$ cat src/rtl/alu_op_sequencer.sv
// alu_op_sequencer: three-state issue/writeback control around an external 8-bit combinational ALU.
// One op per 3 cycles, no buffering; `define IMM_OPERAND_EN adds an immediate B operand.
module alu_op_sequencer #(
  parameter int NREGS = 8,
  parameter int DW    = 8
) (
  input  logic          clk,
  input  logic          rst,
  input  logic          cmd_valid,
  output logic          cmd_ready,
  input  logic [2:0]    cmd_op,
  input  logic [2:0]    cmd_dst,
  input  logic [2:0]    cmd_srca,
  input  logic [2:0]    cmd_srcb,
`ifdef IMM_OPERAND_EN
  input  logic          cmd_imm_sel,
  input  logic [DW-1:0] cmd_imm,
`endif
  output logic [DW-1:0] alu_a,
  output logic [DW-1:0] alu_b,
  output logic [2:0]    alu_n,
  input  logic [DW-1:0] alu_r,
  input  logic [3:0]    alu_cc,
  output logic [3:0]    cc_q,
  output logic          done,
  input  logic [2:0]    rd_addr,
  output logic [DW-1:0] rd_data
);

  typedef enum logic [1:0] {
    S_IDLE  = 2'd0,
    S_ISSUE = 2'd1,
    S_WB    = 2'd2
  } state_t;

  state_t        r_state;
  state_t        w_next_state;
  logic          w_accept;
  logic [DW-1:0] w_opb;

  logic [DW-1:0] r_rf [NREGS];
  logic [2:0]    r_dst;
  logic [DW-1:0] r_alu_a;
  logic [DW-1:0] r_alu_b;
  logic [2:0]    r_alu_n;
  logic [DW-1:0] r_result;
  logic [3:0]    r_cc_stage;
  logic [3:0]    r_cc_q;
  logic          r_done;

  always_ff @(posedge clk) begin
    if (rst) begin
      r_state <= S_IDLE;
    end else begin
      r_state <= w_next_state;
    end
  end

  always_comb begin
    w_next_state = r_state;
    case (r_state)
      S_IDLE:  if (w_accept) w_next_state = S_ISSUE;
      S_ISSUE: w_next_state = S_WB;
      S_WB:    w_next_state = S_IDLE;
      default: w_next_state = S_IDLE;
    endcase
  end

  always_comb begin
    cmd_ready = (r_state == S_IDLE);
  end

  assign w_accept = cmd_valid && cmd_ready;

`ifdef IMM_OPERAND_EN
  assign w_opb = cmd_imm_sel ? cmd_imm : r_rf[cmd_srcb];
`else
  assign w_opb = r_rf[cmd_srcb];
`endif

  // ALU drive registers only move on accept, so the ALU inputs stay quiet otherwise.
  always_ff @(posedge clk) begin
    if (rst) begin
      for (int i = 0; i < NREGS; i++) begin
        r_rf[i] <= '0;
      end
      r_dst      <= '0;
      r_alu_a    <= '0;
      r_alu_b    <= '0;
      r_alu_n    <= '0;
      r_result   <= '0;
      r_cc_stage <= '0;
      r_cc_q     <= '0;
      r_done     <= 1'b0;
    end else begin
      r_done <= (r_state == S_WB);
      if (w_accept) begin
        r_dst   <= cmd_dst;
        r_alu_a <= r_rf[cmd_srca];
        r_alu_b <= w_opb;
        r_alu_n <= cmd_op;
      end
      if (r_state == S_ISSUE) begin
        r_result   <= alu_r;
        r_cc_stage <= alu_cc;
      end
      if (r_state == S_WB) begin
        r_rf[r_dst] <= r_result;
        r_cc_q      <= r_cc_stage;
      end
    end
  end

  assign alu_a   = r_alu_a;
  assign alu_b   = r_alu_b;
  assign alu_n   = r_alu_n;
  assign cc_q    = r_cc_q;
  assign done    = r_done;
  assign rd_data = r_rf[rd_addr];

endmodule

$ cat config.mk
export PLATFORM = ihp-sg13g2
export DESIGN_NAME = alu_op_sequencer
export DESIGN_NICKNAME = d
export VERILOG_FILES = /design/src/rtl/alu_op_sequencer.sv
export SDC_FILE = /design/constraint.sdc
export NUM_CORES = 1
export LEC_CHECK = 0
export ABC_AREA = 1
export BUFFER_PORTS_ARGS = -buffer_cell sg13g2_buf_2
export CAP_MARGIN = 20
export CORE_UTILIZATION = 25
export CTS_CLUSTER_SIZE = 7
export DETAILED_ROUTE_END_ITERATION = 10
export PLACE_DENSITY_LB_ADDON = 0.05
export SLEW_MARGIN = 5
export SYNTH_ARGS = -nofsm -noshare
export SYNTH_HDL_FRONTEND = slang
export SYNTH_SLANG_ARGS = --single-unit
export TNS_END_PERCENT = 10
$ cat constraint.sdc
create_clock -name clk -period 0.9 [get_ports clk]
set_input_delay 0.09 -clock clk [delete_from_list [all_inputs] [get_ports clk]]
set_output_delay 0.09 -clock clk [all_outputs]
set_load 0.02 [all_outputs]
### After elaboration in Yosys (flattened, before gate mapping)

Memory sizes are Yosys's and may differ from the RTL's. A register that Yosys moved wholly into a read port is not among the register bits.
Index checks and enable logic that the tools add are counted.

| word-level totals | value |
|---|---|
| memory bits (writable) | 64 |
| memories | 1 |
| output and inout bits | 33 |
| register bits after elaboration | 25 |

| operators by class | value |
|---|---|
| equality and inequality tests | 3 |
| reductions and logical operators | 3 |
| muxes and demuxes | 10 |

Memory list:

| name | depth | bits a word | rd ports | clocked after memory_dff | write ports | RTL line | RTL |
|---|---|---|---|---|---|---|---|
| r_rf | 8 | 8 | 3 | 2 | 8 | 41 | `logic [DW-1:0] r_rf [NREGS];` |

Operator list:

| kind | count |
|---|---|
| 8-bit two-way mux | 1 |
| 8-bit OR reduction | 1 |
| 1-bit two-way mux | 6 |
| 2-bit case mux with 2 select lines | 1 |
| 3-bit two-way mux | 1 |
| 2-bit by 1-bit == test with 1-bit output (second input constant) | 1 |
| 2-bit == test (second input constant) | 1 |
| 2-bit zero test | 1 |
| 2-bit two-way mux | 1 |
| 2-bit by 1-bit != test with 1-bit output (second input constant) | 1 |
| 1-bit logical AND | 1 |

### Longest topological paths before layout

Gate-level depths: netlist of the first run.

| depth | value |
|---|---|
| depth after elaboration | 6 |
| depth in mapped cells | 8 |
| mapped depth without buffers | 8 |

### Least setup slack after synthesis of the first run

No wires, ideal clock.

| timing path | value |
|---|---|
| path kind | register to register |
| start | reg r_state[0] |
| end | reg r_alu_b[0] (netlist: alu_b[0]) (read register of r_rf) |
| buffers on the path | 2 |
| setup time | 0.127 ns |
| cell stages (with the launch flop) | 7 |
| setup slack | 0.048 ns |
| arrival time | 0.725 ns |
| required time | 0.773 ns |
| path through | dfrbpq_1 -> nor2_2 -> nand2_2 -> buf_4 -> buf_1 -> nand2_1 -> a21oi_1 |

| on the way | value |
|---|---|
| word-level cells in the longest chain between the ends | 2 |

Ends and longest elaborated chain:

| item | RTL line | RTL |
|---|---|---|
| start, declared | 36 | `state_t r_state;` |
| start signal, assigned | 55 | `r_state <= w_next_state;` |
| 2-bit zero test | 70 | `cmd_ready = (r_state == S_IDLE);` |
| via cmd_ready | 10 | `output logic cmd_ready,` |
| 1-bit logical AND | 73 | `assign w_accept = cmd_valid && cmd_ready;` |
| end, declared | 44 | `logic [DW-1:0] r_alu_b;` |

The timed path passes the listed nets, and every way through them passes these cells.
A chain may end at the register's enable or synchronous reset.

==> results by group, run 1 <==
Synthesis
  • Yosys cell types: 20
  • Syn Area/Cell: 13.4 sq um
  • Yosys warnings: 1
  • Sequential share of the synthesized area: 46.6%
  • Flops & latches, synth: 105
  • Synth top area share: between 40% and 50%
  • Largest family of logic cells by synthesized area: simple AND/OR/NAND/NOR gates
  • Synth Instances: 823
  • Mapped Area: 0.0110 sq mm
  • Most used flip-flop cell after synthesis: dfrbpq_1
  • Count leader, synth: nand2_1
  • Synth area leader: dfrbpq_1
  • Synth top cells by count: nand2_1, o21ai_1, dfrbpq_1
  • Mux share of post-synthesis cell area: 0%
  • Ranking of synthesized cells by area: dfrbpq_1, nand2_1, o21ai_1, nand3_1, a21oi_1
  • Post-synthesis simple-gate area fraction: 27.8%
  • Xor-xnor portion of the synthesized cell area: 0%
  • Compound-Gate Fraction of Synth Area: 16.2%

GRT
  • Total gr overflow: 0
  • Overall Global Routing Usage: 6.77%
  • First-pass GRT wire length: 45.3 mm
  • Initial antenna violation count: 0
  • Vias in the first global route: approximately 6.4k
  • Largest net degree at the start of global routing: 17

Worst setup path
  • CP Data Arrival Time: 1070 ps
  • Reg2reg path depth: 9
  • Setup CP Type: flip-flop to output port
  • Startpoint Class: flip-flop
  • Peak fanout along the critical path: 2
  • Worst EP required: 810 ps
  • Reg-to-reg endpoint: alu_a[7]
  • R2r setup slk: -80 ps
  • Crit. End Element: output port
  • Worst reg2reg path startpoint: r_rf[3][7]

Timing
  • Max-fanout violation count: 1
  • RSZ-0062 raised after global routing: yes
  • Final worst path period share: 129%
  • Worst Max-Slew Pin Slew: around 230 ps
  • Final WS setup: -263 ps
  • Maximum clock rate: 860 MHz
  • Fin. max-slew vios: 0
  • Layout Skew: 4.83 ps
  • Final setup viols: 71
  • Post-layout minimum cycle time: roughly 1200 ps
  • Max transition margin: 90.8%
  • Final Hold Viols: 0
  • Fin Setup TNS: -3110 ps

Floorplanning
  • Initial Util: 25.3%
  • Total die area: 0.0601 sq mm
  • Num rows: 55
  • I/O Pins: 63
  • Core area: about 0.044 sq mm
  • Die X: 245 um
  • Die H: ~250 um
  • Well Taps: 0

Run
  • Max_cap viols: 0

Routing
  • WL Metal2: 15.3 mm
  • Initial drt markers: 269
  • WL Metal4: 407 um
  • Metal3 wire len: 14.6 mm
  • DRT Pass-1 Iters: 6
  • Via/cell ratio: 5.34
  • WL/cell: ~27 um
  • Total number of vias: 6045
  • Wirelength, routed: 30.3 mm
  • # DRC: 0
  • Routed Antenna Nets: 0

Cells and area
  • Ant diodes: 0
  • Fraction of layout cells with a size suffix above 1: 22.9%
  • Final net count: 1158
  • Area delta synth->final: 34.5%
  • Post-layout util: 34.1%
  • Post-route cell area: about 0.015 sq mm

CTS
  • Root Driver: buf_8
  • CTS sink count: 105
  • Number of H-tree levels: 4
  • TritonCTS clock tree: built
  • CTS buffer count: 17
  • Clock transition at the registers of the reported paths: 30 ps
  • Max Root-Sink Buffers: 2
  • Worst skew pair latency: 300 ps

Pwr
  • P per Cell Area: roughly 800 mW/mm^2
  • Worst vdd ir: 11.1 mV
  • Leakage: 1850 nW

Status
  • Outcome: finished, violations left
  • Violated checks: max-fanout violations, negative setup slack

Place
  • DP Wirelength: 24.4 mm
  • I/O Buffers: 62
  • Placed instance area: 0.0133 sq mm
  • GP Congestion: 0.489

Min path
  • HP Class: input port to flip-flop
  • Hold depth: 3
  • Hold Startpoint: alu_r[5]
  • Hold Crit Endpoint: r_result[5]
[repair_timing]
item,CTS,global route
setup endpoints to repair,93,99
pin swaps,14,20
endpoints found under the hold margin,15,0
setup buffers,23,10
gates resized for setup,51,46
hold buffers,15,0
[worst max-delay path, stage by stage, from the launching register on]
cell      delay [ps]
dfrbpq_2         200
inv_4             30
a21oi_2           50
o21ai_1           50
and2_1            80
a22oi_1          140
buf_2            130
buf_8             80
[per-layer routing]
| metal | global-route usage (%) | part of all wire, % |
|---|---|---|
| Metal2 | 15.5 | 50 |
| Metal3 | 11.9 | 48 |
| Metal4 | 0.0576 | 1.3 |
| Metal5 | 0 | 0 |
[layout make-up]
cell class | instances | area [sq um]
Inverter | 95 | 639
Timing Repair Buffer | 227 | 2490
Sequential cell | 105 | 5190
Fill cell | 2985 | 28800
Clock buffer | 17 | 749
Tie cell | 105 | 762
Clock inverter | 7 | 38.1
Multi-Input combinational cell | 577 | 4990
[cells in the final DEF (no fill, tap or decap)]
cell           instances
buf_4                  9
dfrbpq_2              23
nor2_1                29
buf_8                 30
o21ai_1              118
a21oi_2               17
nand2_1              203
dlygate4sd3_1         15
nor2b_2                6
inv_1                 63
nor2_2                13
a22oi_1                8
nand3_1               96
dfrbpq_1              82
nand2_2               10
buf_16                16
buf_2                 94
a21oi_1               53
and2_2                 2
tiehi                105
inv_2                 25
inv_4                 14
and2_1                 6
buf_1                 80
nor2b_1               16
[worst max path at each step]
stage | slack [ps] | endpoint | cells after the start | start
after floorplan | 50 | alu_b[0] | 6 | r_state[0]
after global placement | -120 | alu_b[2] | 8 | cmd_srcb[2]
after detailed placement | -140 | rd_data[6] | 9 | rd_addr[0]
after CTS | -310 | rd_data[4] | 7 | r_rf[6][4]
after global routing | -390 | rd_data[4] | 7 | r_rf[3][4]
final | -260 | rd_data[4] | 7 | r_rf[3][4]
[logic make-up (layout without fill, tap and decap cells)]
group                  after synthesis  count (layout)
AND/OR/NAND/NOR                    381             381
AO/OA/AOI/OAI                      196             196
buffers and inverters              140             346
flip-flops                         105             105
other                                1             105
[stage by stage]
step | hold WS, ps | setup WS, ps | cells | power, mW
after detailed placement | 277 | -135 | 1068 | 7.75
after CTS | 8.06 | -312 | 1129 | 12.1
after floorplan | 227 | 47.9 | 927 | 7.21
after global placement | 278 | -124 | 1067 | 7.76
after global routing | 20.4 | -393 | 1133 | 12.4
final | 26.5 | -263 | 1133 | 11.9
[state kept, by name, summed over array words and instances (netlist names)]
signal and flops:
r_dst 3, done 1, alu_n 3, r_state 2, alu_b 8, alu_a 8, cc_q 4, r_result 8
r_rf 64, r_cc_stage 4
[power breakdown]
group	total (mW)	switching, mW	internal (mW)
clock network	4.16	1.47	2.69
registers	6.50	0.0333	6.47
logic	1.26	0.714	0.544
total	11.9	2.22	9.70
(Power assumes the default switching activity.)
==> run 2: changes to the inputs <==
- CORE_MARGIN: not set -> 20
- CORE_UTILIZATION: 25 -> 50
- SKIP_CTS_REPAIR_TIMING: not set -> 1
==> run 2 against run 1 <==
Net effect:
- the run still ends with max-fanout violations, negative setup slack unresolved
- combinational power is 7% lower
- via count is 2.9% higher
- sequential share of layout area is 0.89 points higher
- core utilization is 34 points higher
- global-route usage is 3.1 points higher
- maximum frequency is 5.4% higher
- power is 1.7% lower
- largest power group unchanged
- highest routed layer is now Metal5
==> results by group, run 2 (synthesized netlist as in run 1, its figures left out) <==
Status
  • Outcome: finished, violations left
  • Violated checks: max-fanout violations, negative setup slack

Timing
  • Worst Max-Slew Pin Slew: 209 ps
  • Final setup viols: between 80 and 90
  • Layout Skew: 25.2 ps
  • Max transition margin: between 90 and 100%
  • Final WS setup: -204 ps
  • Fin Setup TNS: -5010 ps
  • Final Hold Viols: 0
  • Worst hold slack: 24.3 ps
  • RSZ-0062 raised after global routing: yes
  • Maximum clock rate: 906 MHz
  • Post-layout minimum cycle time: 1100 ps
  • Final worst path period share: 123%
  • Fin. max-slew vios: 0
  • Max-fanout violation count: 1

Pwr
  • P per Cell Area: 809 mW/mm^2
  • Worst vdd ir: 22.9 mV
  • Leakage: 509 nW

GRT
  • Vias in the first global route: roughly 6k
  • Largest net degree at the start of global routing: 17
  • Initial antenna violation count: 0
  • First-pass GRT wire length: 40.5 mm
  • Total gr overflow: 0
  • Overall Global Routing Usage: under 10%

Worst setup path
  • Crit-path cells: o21ai_1, a21oi_1, nor2_1, a22oi_1, buf_2
  • Startpoint Class: flip-flop
  • Crit. End Element: output port
  • CP Buf/Inv Count: 1
  • Top delay family on crit path: compound AO/OA/AOI/OAI gates
  • WP depth: 5
  • CP Data Arrival Time: slightly above 1000 ps
  • CP max-delay cell: dfrbpq_2
  • Setup CP Type: flip-flop to output port
  • Peak fanout along the critical path: 4
  • Worst EP required: 810 ps
  • Reg2reg path depth: 9
  • CP peak stage delay: 210 ps

Min path
  • HP Class: input port to flip-flop
  • Hold depth: 3

Cells and area
  • Fraction of layout cells with a size suffix above 1: 21.4%
  • FF+latch area: 0.00519 sq mm
  • Most frequent cells in the layout: nand2_1, o21ai_1, tiehi
  • Multi-input gate area: 0.00496 sq mm
  • Number of flip-flops in the largest register: 64
  • Fillers: 1109
  • Ant diodes: 0
  • Area delta synth->final: 31.2%
  • Final net count: 1132
  • Commonest non-fill, non-tap cell in the layout: nand2_1
  • Largest Register: r_rf

Routing
  • Wirelength, routed: 26.9 mm
  • WL Metal4: 1.22 mm
  • Initial drt markers: 363
  • Total number of vias: ~6.2k
  • Via/cell ratio: approximately 5.6
  • WL Metal2: 13.5 mm
  • Metal3 wire len: 12.2 mm
  • Routed Antenna Nets: 0
  • DRT Pass-1 Iters: 4
  • # DRC: 0
  • WL/cell: 24.3 um

Floorplanning
  • Initial Util: 51.8%
  • Die H: about 190 um
  • Die X: ~190 um
  • Num rows: 38
  • Total die area: 0.0356 sq mm
  • Well Taps: 0
  • I/O Pins: 63
  • Core area: approximately 0.021 sq mm

CTS
  • CTS buffer count: 17
  • TritonCTS clock tree: built
  • Root Driver: buf_8
  • Number of H-tree levels: 4
  • Worst skew pair latency: 310 ps
  • CTS sink count: 105
  • Max Root-Sink Buffers: 2
  • Clock transition at the registers of the reported paths: 30 ps

Place
  • DP Wirelength: 21.4 mm
  • Setup WS pre-CTS: -70.7 ps
  • GP Congestion: ~0.53
  • I/O Buffers: 62

Run
  • Max_cap viols: 0
==> run 2: worst reg2reg max path, stage delays in order, from the launching register on <==
cell	delay [ps]
dfrbpq_1	200
inv_4	30
nand2_2	50
nor2_2	90
nand2_2	120
nor2b_2	100
nor2_2	100
buf_2	110
nand2_1	40
o21ai_1	50
==> run 2: final timing paths <==
check	from	endpoint	slack (ps)
worst max register to register	r_state[0]	r_rf[3][0]	-110
worst max-delay path	r_rf[1][1]	rd_data[1]	-200
worst min register to register	alu_n[1]	alu_n[1]	290
worst min-delay path	alu_r[6]	r_result[6]	20
==> run 2: where the power goes <==
part           internal (mW)  total [mW]  switching (mW)
clock                   2.69        4.05            1.36
combinational          0.489        1.17           0.685
sequential              6.47        6.50          0.0360
total                   9.65        11.7            2.08
==> run 2: layer usage <==
layer | part of all wire [%] | global-route usage (%) | up-vias
Metal1 | - | - | 3216
Metal2 | 50 | 23.5 | 2801
Metal3 | 45 | 16.7 | 195
Metal4 | 4.5 | 0.0998 | 6
Metal5 | 0.089 | 0 | -
==> run 2: through the flow <==
step	utilization [%]	total power [mW]	area, sq um	instances
2_1_floorplan	-	7.21	11800	927
3_3_place_gp	61.6	7.63	13100	1055
3_5_place_dp	61.6	7.66	13100	1055
4_1_cts	65.3	11.7	13900	1079
5_1_grt	68.0	12.1	14500	1107
6_report	68.0	11.7	14500	1107
==> run 2: area by class of cell <==
| cell class | count | area share (%) |
|---|---|---|
| inverter | 95 | 4.38 |
| clock inverter | 7 | 0.263 |
| multi-input combinational | 577 | 34.2 |
| sequential | 105 | 35.8 |
| clock buffer | 17 | 5.17 |
| timing repair buffer | 201 | 14.9 |
| tie | 105 | 5.26 |
==> run 3: changes to the inputs <==
- CTS_BUF_LIST: not set -> sg13g2_buf_4 sg13g2_buf_8 sg13g2_buf_16
- SETUP_SLACK_MARGIN: not set -> 0.2
==> run 3 against run 2 <==
Net effect:
- the flow finishes with violations (negative hold slack, max-fanout violations, negative setup slack)
- first-iteration DRC count rose by 33%
- core utilization increased by 1.5 points
- register-to-register slack improved by 40 ps
- largest cell class unchanged
- largest power group unchanged
==> results by group, run 3 (synthesized netlist as in run 1, its figures left out) <==
CTS
  • CTS sink count: 105
  • Root Driver: buf_8
  • CTS buffer count: 17
  • Max Root-Sink Buffers: 2
  • TritonCTS clock tree: built
  • Number of H-tree levels: 4
  • Worst skew pair latency: 300 ps
  • Clock transition at the registers of the reported paths: 30 ps

Cells and area
  • Area delta synth->final: 34.2%
  • Fraction of layout cells with a size suffix above 1: 22.8%
  • Most frequent cells in the layout: nand2_1, o21ai_1, tiehi
  • Final net count: ~1.1k
  • Largest Register: r_rf
  • Ant diodes: 0
  • Fillers: about 1.0k
  • Number of flip-flops in the largest register: 64
  • Post-Layout Cell Count: 1105
  • Commonest non-fill, non-tap cell in the layout: nand2_1

Routing
  • WL/cell: 24.6 um
  • Total number of vias: 6236
  • Initial drt markers: around 480
  • WL Metal4: ~1.5 mm
  • # DRC: 0
  • Metal3 wire len: 12.0 mm
  • Routed Antenna Nets: 0
  • Wirelength, routed: 27.2 mm
  • DRT Pass-1 Iters: 5
  • WL Metal2: 13.7 mm
  • Via/cell ratio: 5.64

Timing
  • Fin. max-slew vios: 0
  • Max-fanout violation count: 1
  • Layout Skew: 5.85 ps
  • Worst Max-Slew Pin Slew: 256 ps
  • Worst hold slack: -5.51 ps
  • Max transition margin: 89.8%
  • Final WS setup: -211 ps
  • Final Hold Viols: 1
  • Post-layout minimum cycle time: 1110 ps
  • RSZ-0062 raised after global routing: yes
  • Final worst path period share: 123%
  • Maximum clock rate: 900 MHz
  • Final setup viols: 49

Floorplanning
  • Total die area: 0.0356 sq mm
  • Die H: 189 um
  • I/O Pins: 63
  • Initial Util: 51.8%
  • Die X: 189 um
  • Well Taps: 0
  • Core area: 0.0213 sq mm
  • Num rows: 38

Worst setup path
  • Setup CP Type: flip-flop to output port
  • Peak fanout along the critical path: 2
  • Crit. End Element: output port
  • Startpoint Class: flip-flop
  • CP Data Arrival Time: 1020 ps
  • Worst EP required: 810 ps

Pwr
  • Leakage: 512 nW
  • P per Cell Area: 805 mW/mm^2
  • Worst vdd ir: 19.4 mV

GRT
  • Total gr overflow: 0
  • First-pass GRT wire length: 40.9 mm
  • Initial antenna violation count: 0
  • Largest net degree at the start of global routing: 17
  • Vias in the first global route: 6029
  • Overall Global Routing Usage: 10.1%

Place
  • DP Wirelength: 21.6 mm
  • DP Cell Count: 1037
  • Setup WS pre-CTS: -70.0 ps
  • GP Congestion: 0.525
  • I/O Buffers: 62

Status
  • Outcome: finished, violations left
  • Violated checks: negative hold slack, max-fanout violations, negative setup slack

Min path
  • HP Class: input port to flip-flop

Run
  • Max_cap viols: 0
## run 3: worst paths after layout
check,start,endpoint,slack (ps),depth (start not counted)
worst min register to register,alu_n[2],alu_n[2],290,2
worst max-delay path,r_rf[3][5],rd_data[5],-210,6
worst max register to register,r_state[0],r_rf[1][3],-70,8
worst min-delay path,alu_r[6],r_result[6],-6,3
## run 3: worst max-delay path, stage by stage, from the launching register on
cell      delay (ps)
dfrbpq_2         200
inv_4             40
a21oi_2           60
o21ai_1           60
and2_1           110
a22oi_1          120
buf_2            140
## run 3: cell type report
cell class              count  area, sq um  area share [%]
flip-flops and latches    105         5210            35.1
multi-input cells         577         4970            33.6
clock buffers              17          749            5.06
inverters                  95          648            4.37
repair buffers            191         2400            16.2
tie cells                 105          762            5.14
clock inverters            15         81.6           0.551
## run 3: stage by stage
step	TNS, ps	hold WS [ps]	area, sq um	power (mW)	utilization [%]
floorplan	0	227	11900	7.24	-
detailed placement	-881	279	13000	7.67	61.0
CTS	-3070	-26.1	13800	11.8	64.9
finish	-2630	-5.51	14800	11.9	69.6
global placement	-143	275	13000	7.65	61.0
global route	-7870	3.77	14800	12.3	69.6
## run 3: layer usage
| layer | GRT usage (%) | up-vias | share of wire, % |
|---|---|---|---|
| Metal5 | 0 | - | 0.11 |
| Metal4 | 0.611 | 8 | 5.4 |
| Metal3 | 16.2 | 205 | 44 |
| Metal2 | 24.7 | 2815 | 50 |
| Metal1 | - | 3208 | - |
## run 3: power by group
group | internal (mW) | total [mW] | switching, mW
Sequential | 6.48 | 6.53 | 0.0463
Clock | 2.71 | 4.14 | 1.43
Combinational | 0.564 | 1.27 | 0.701
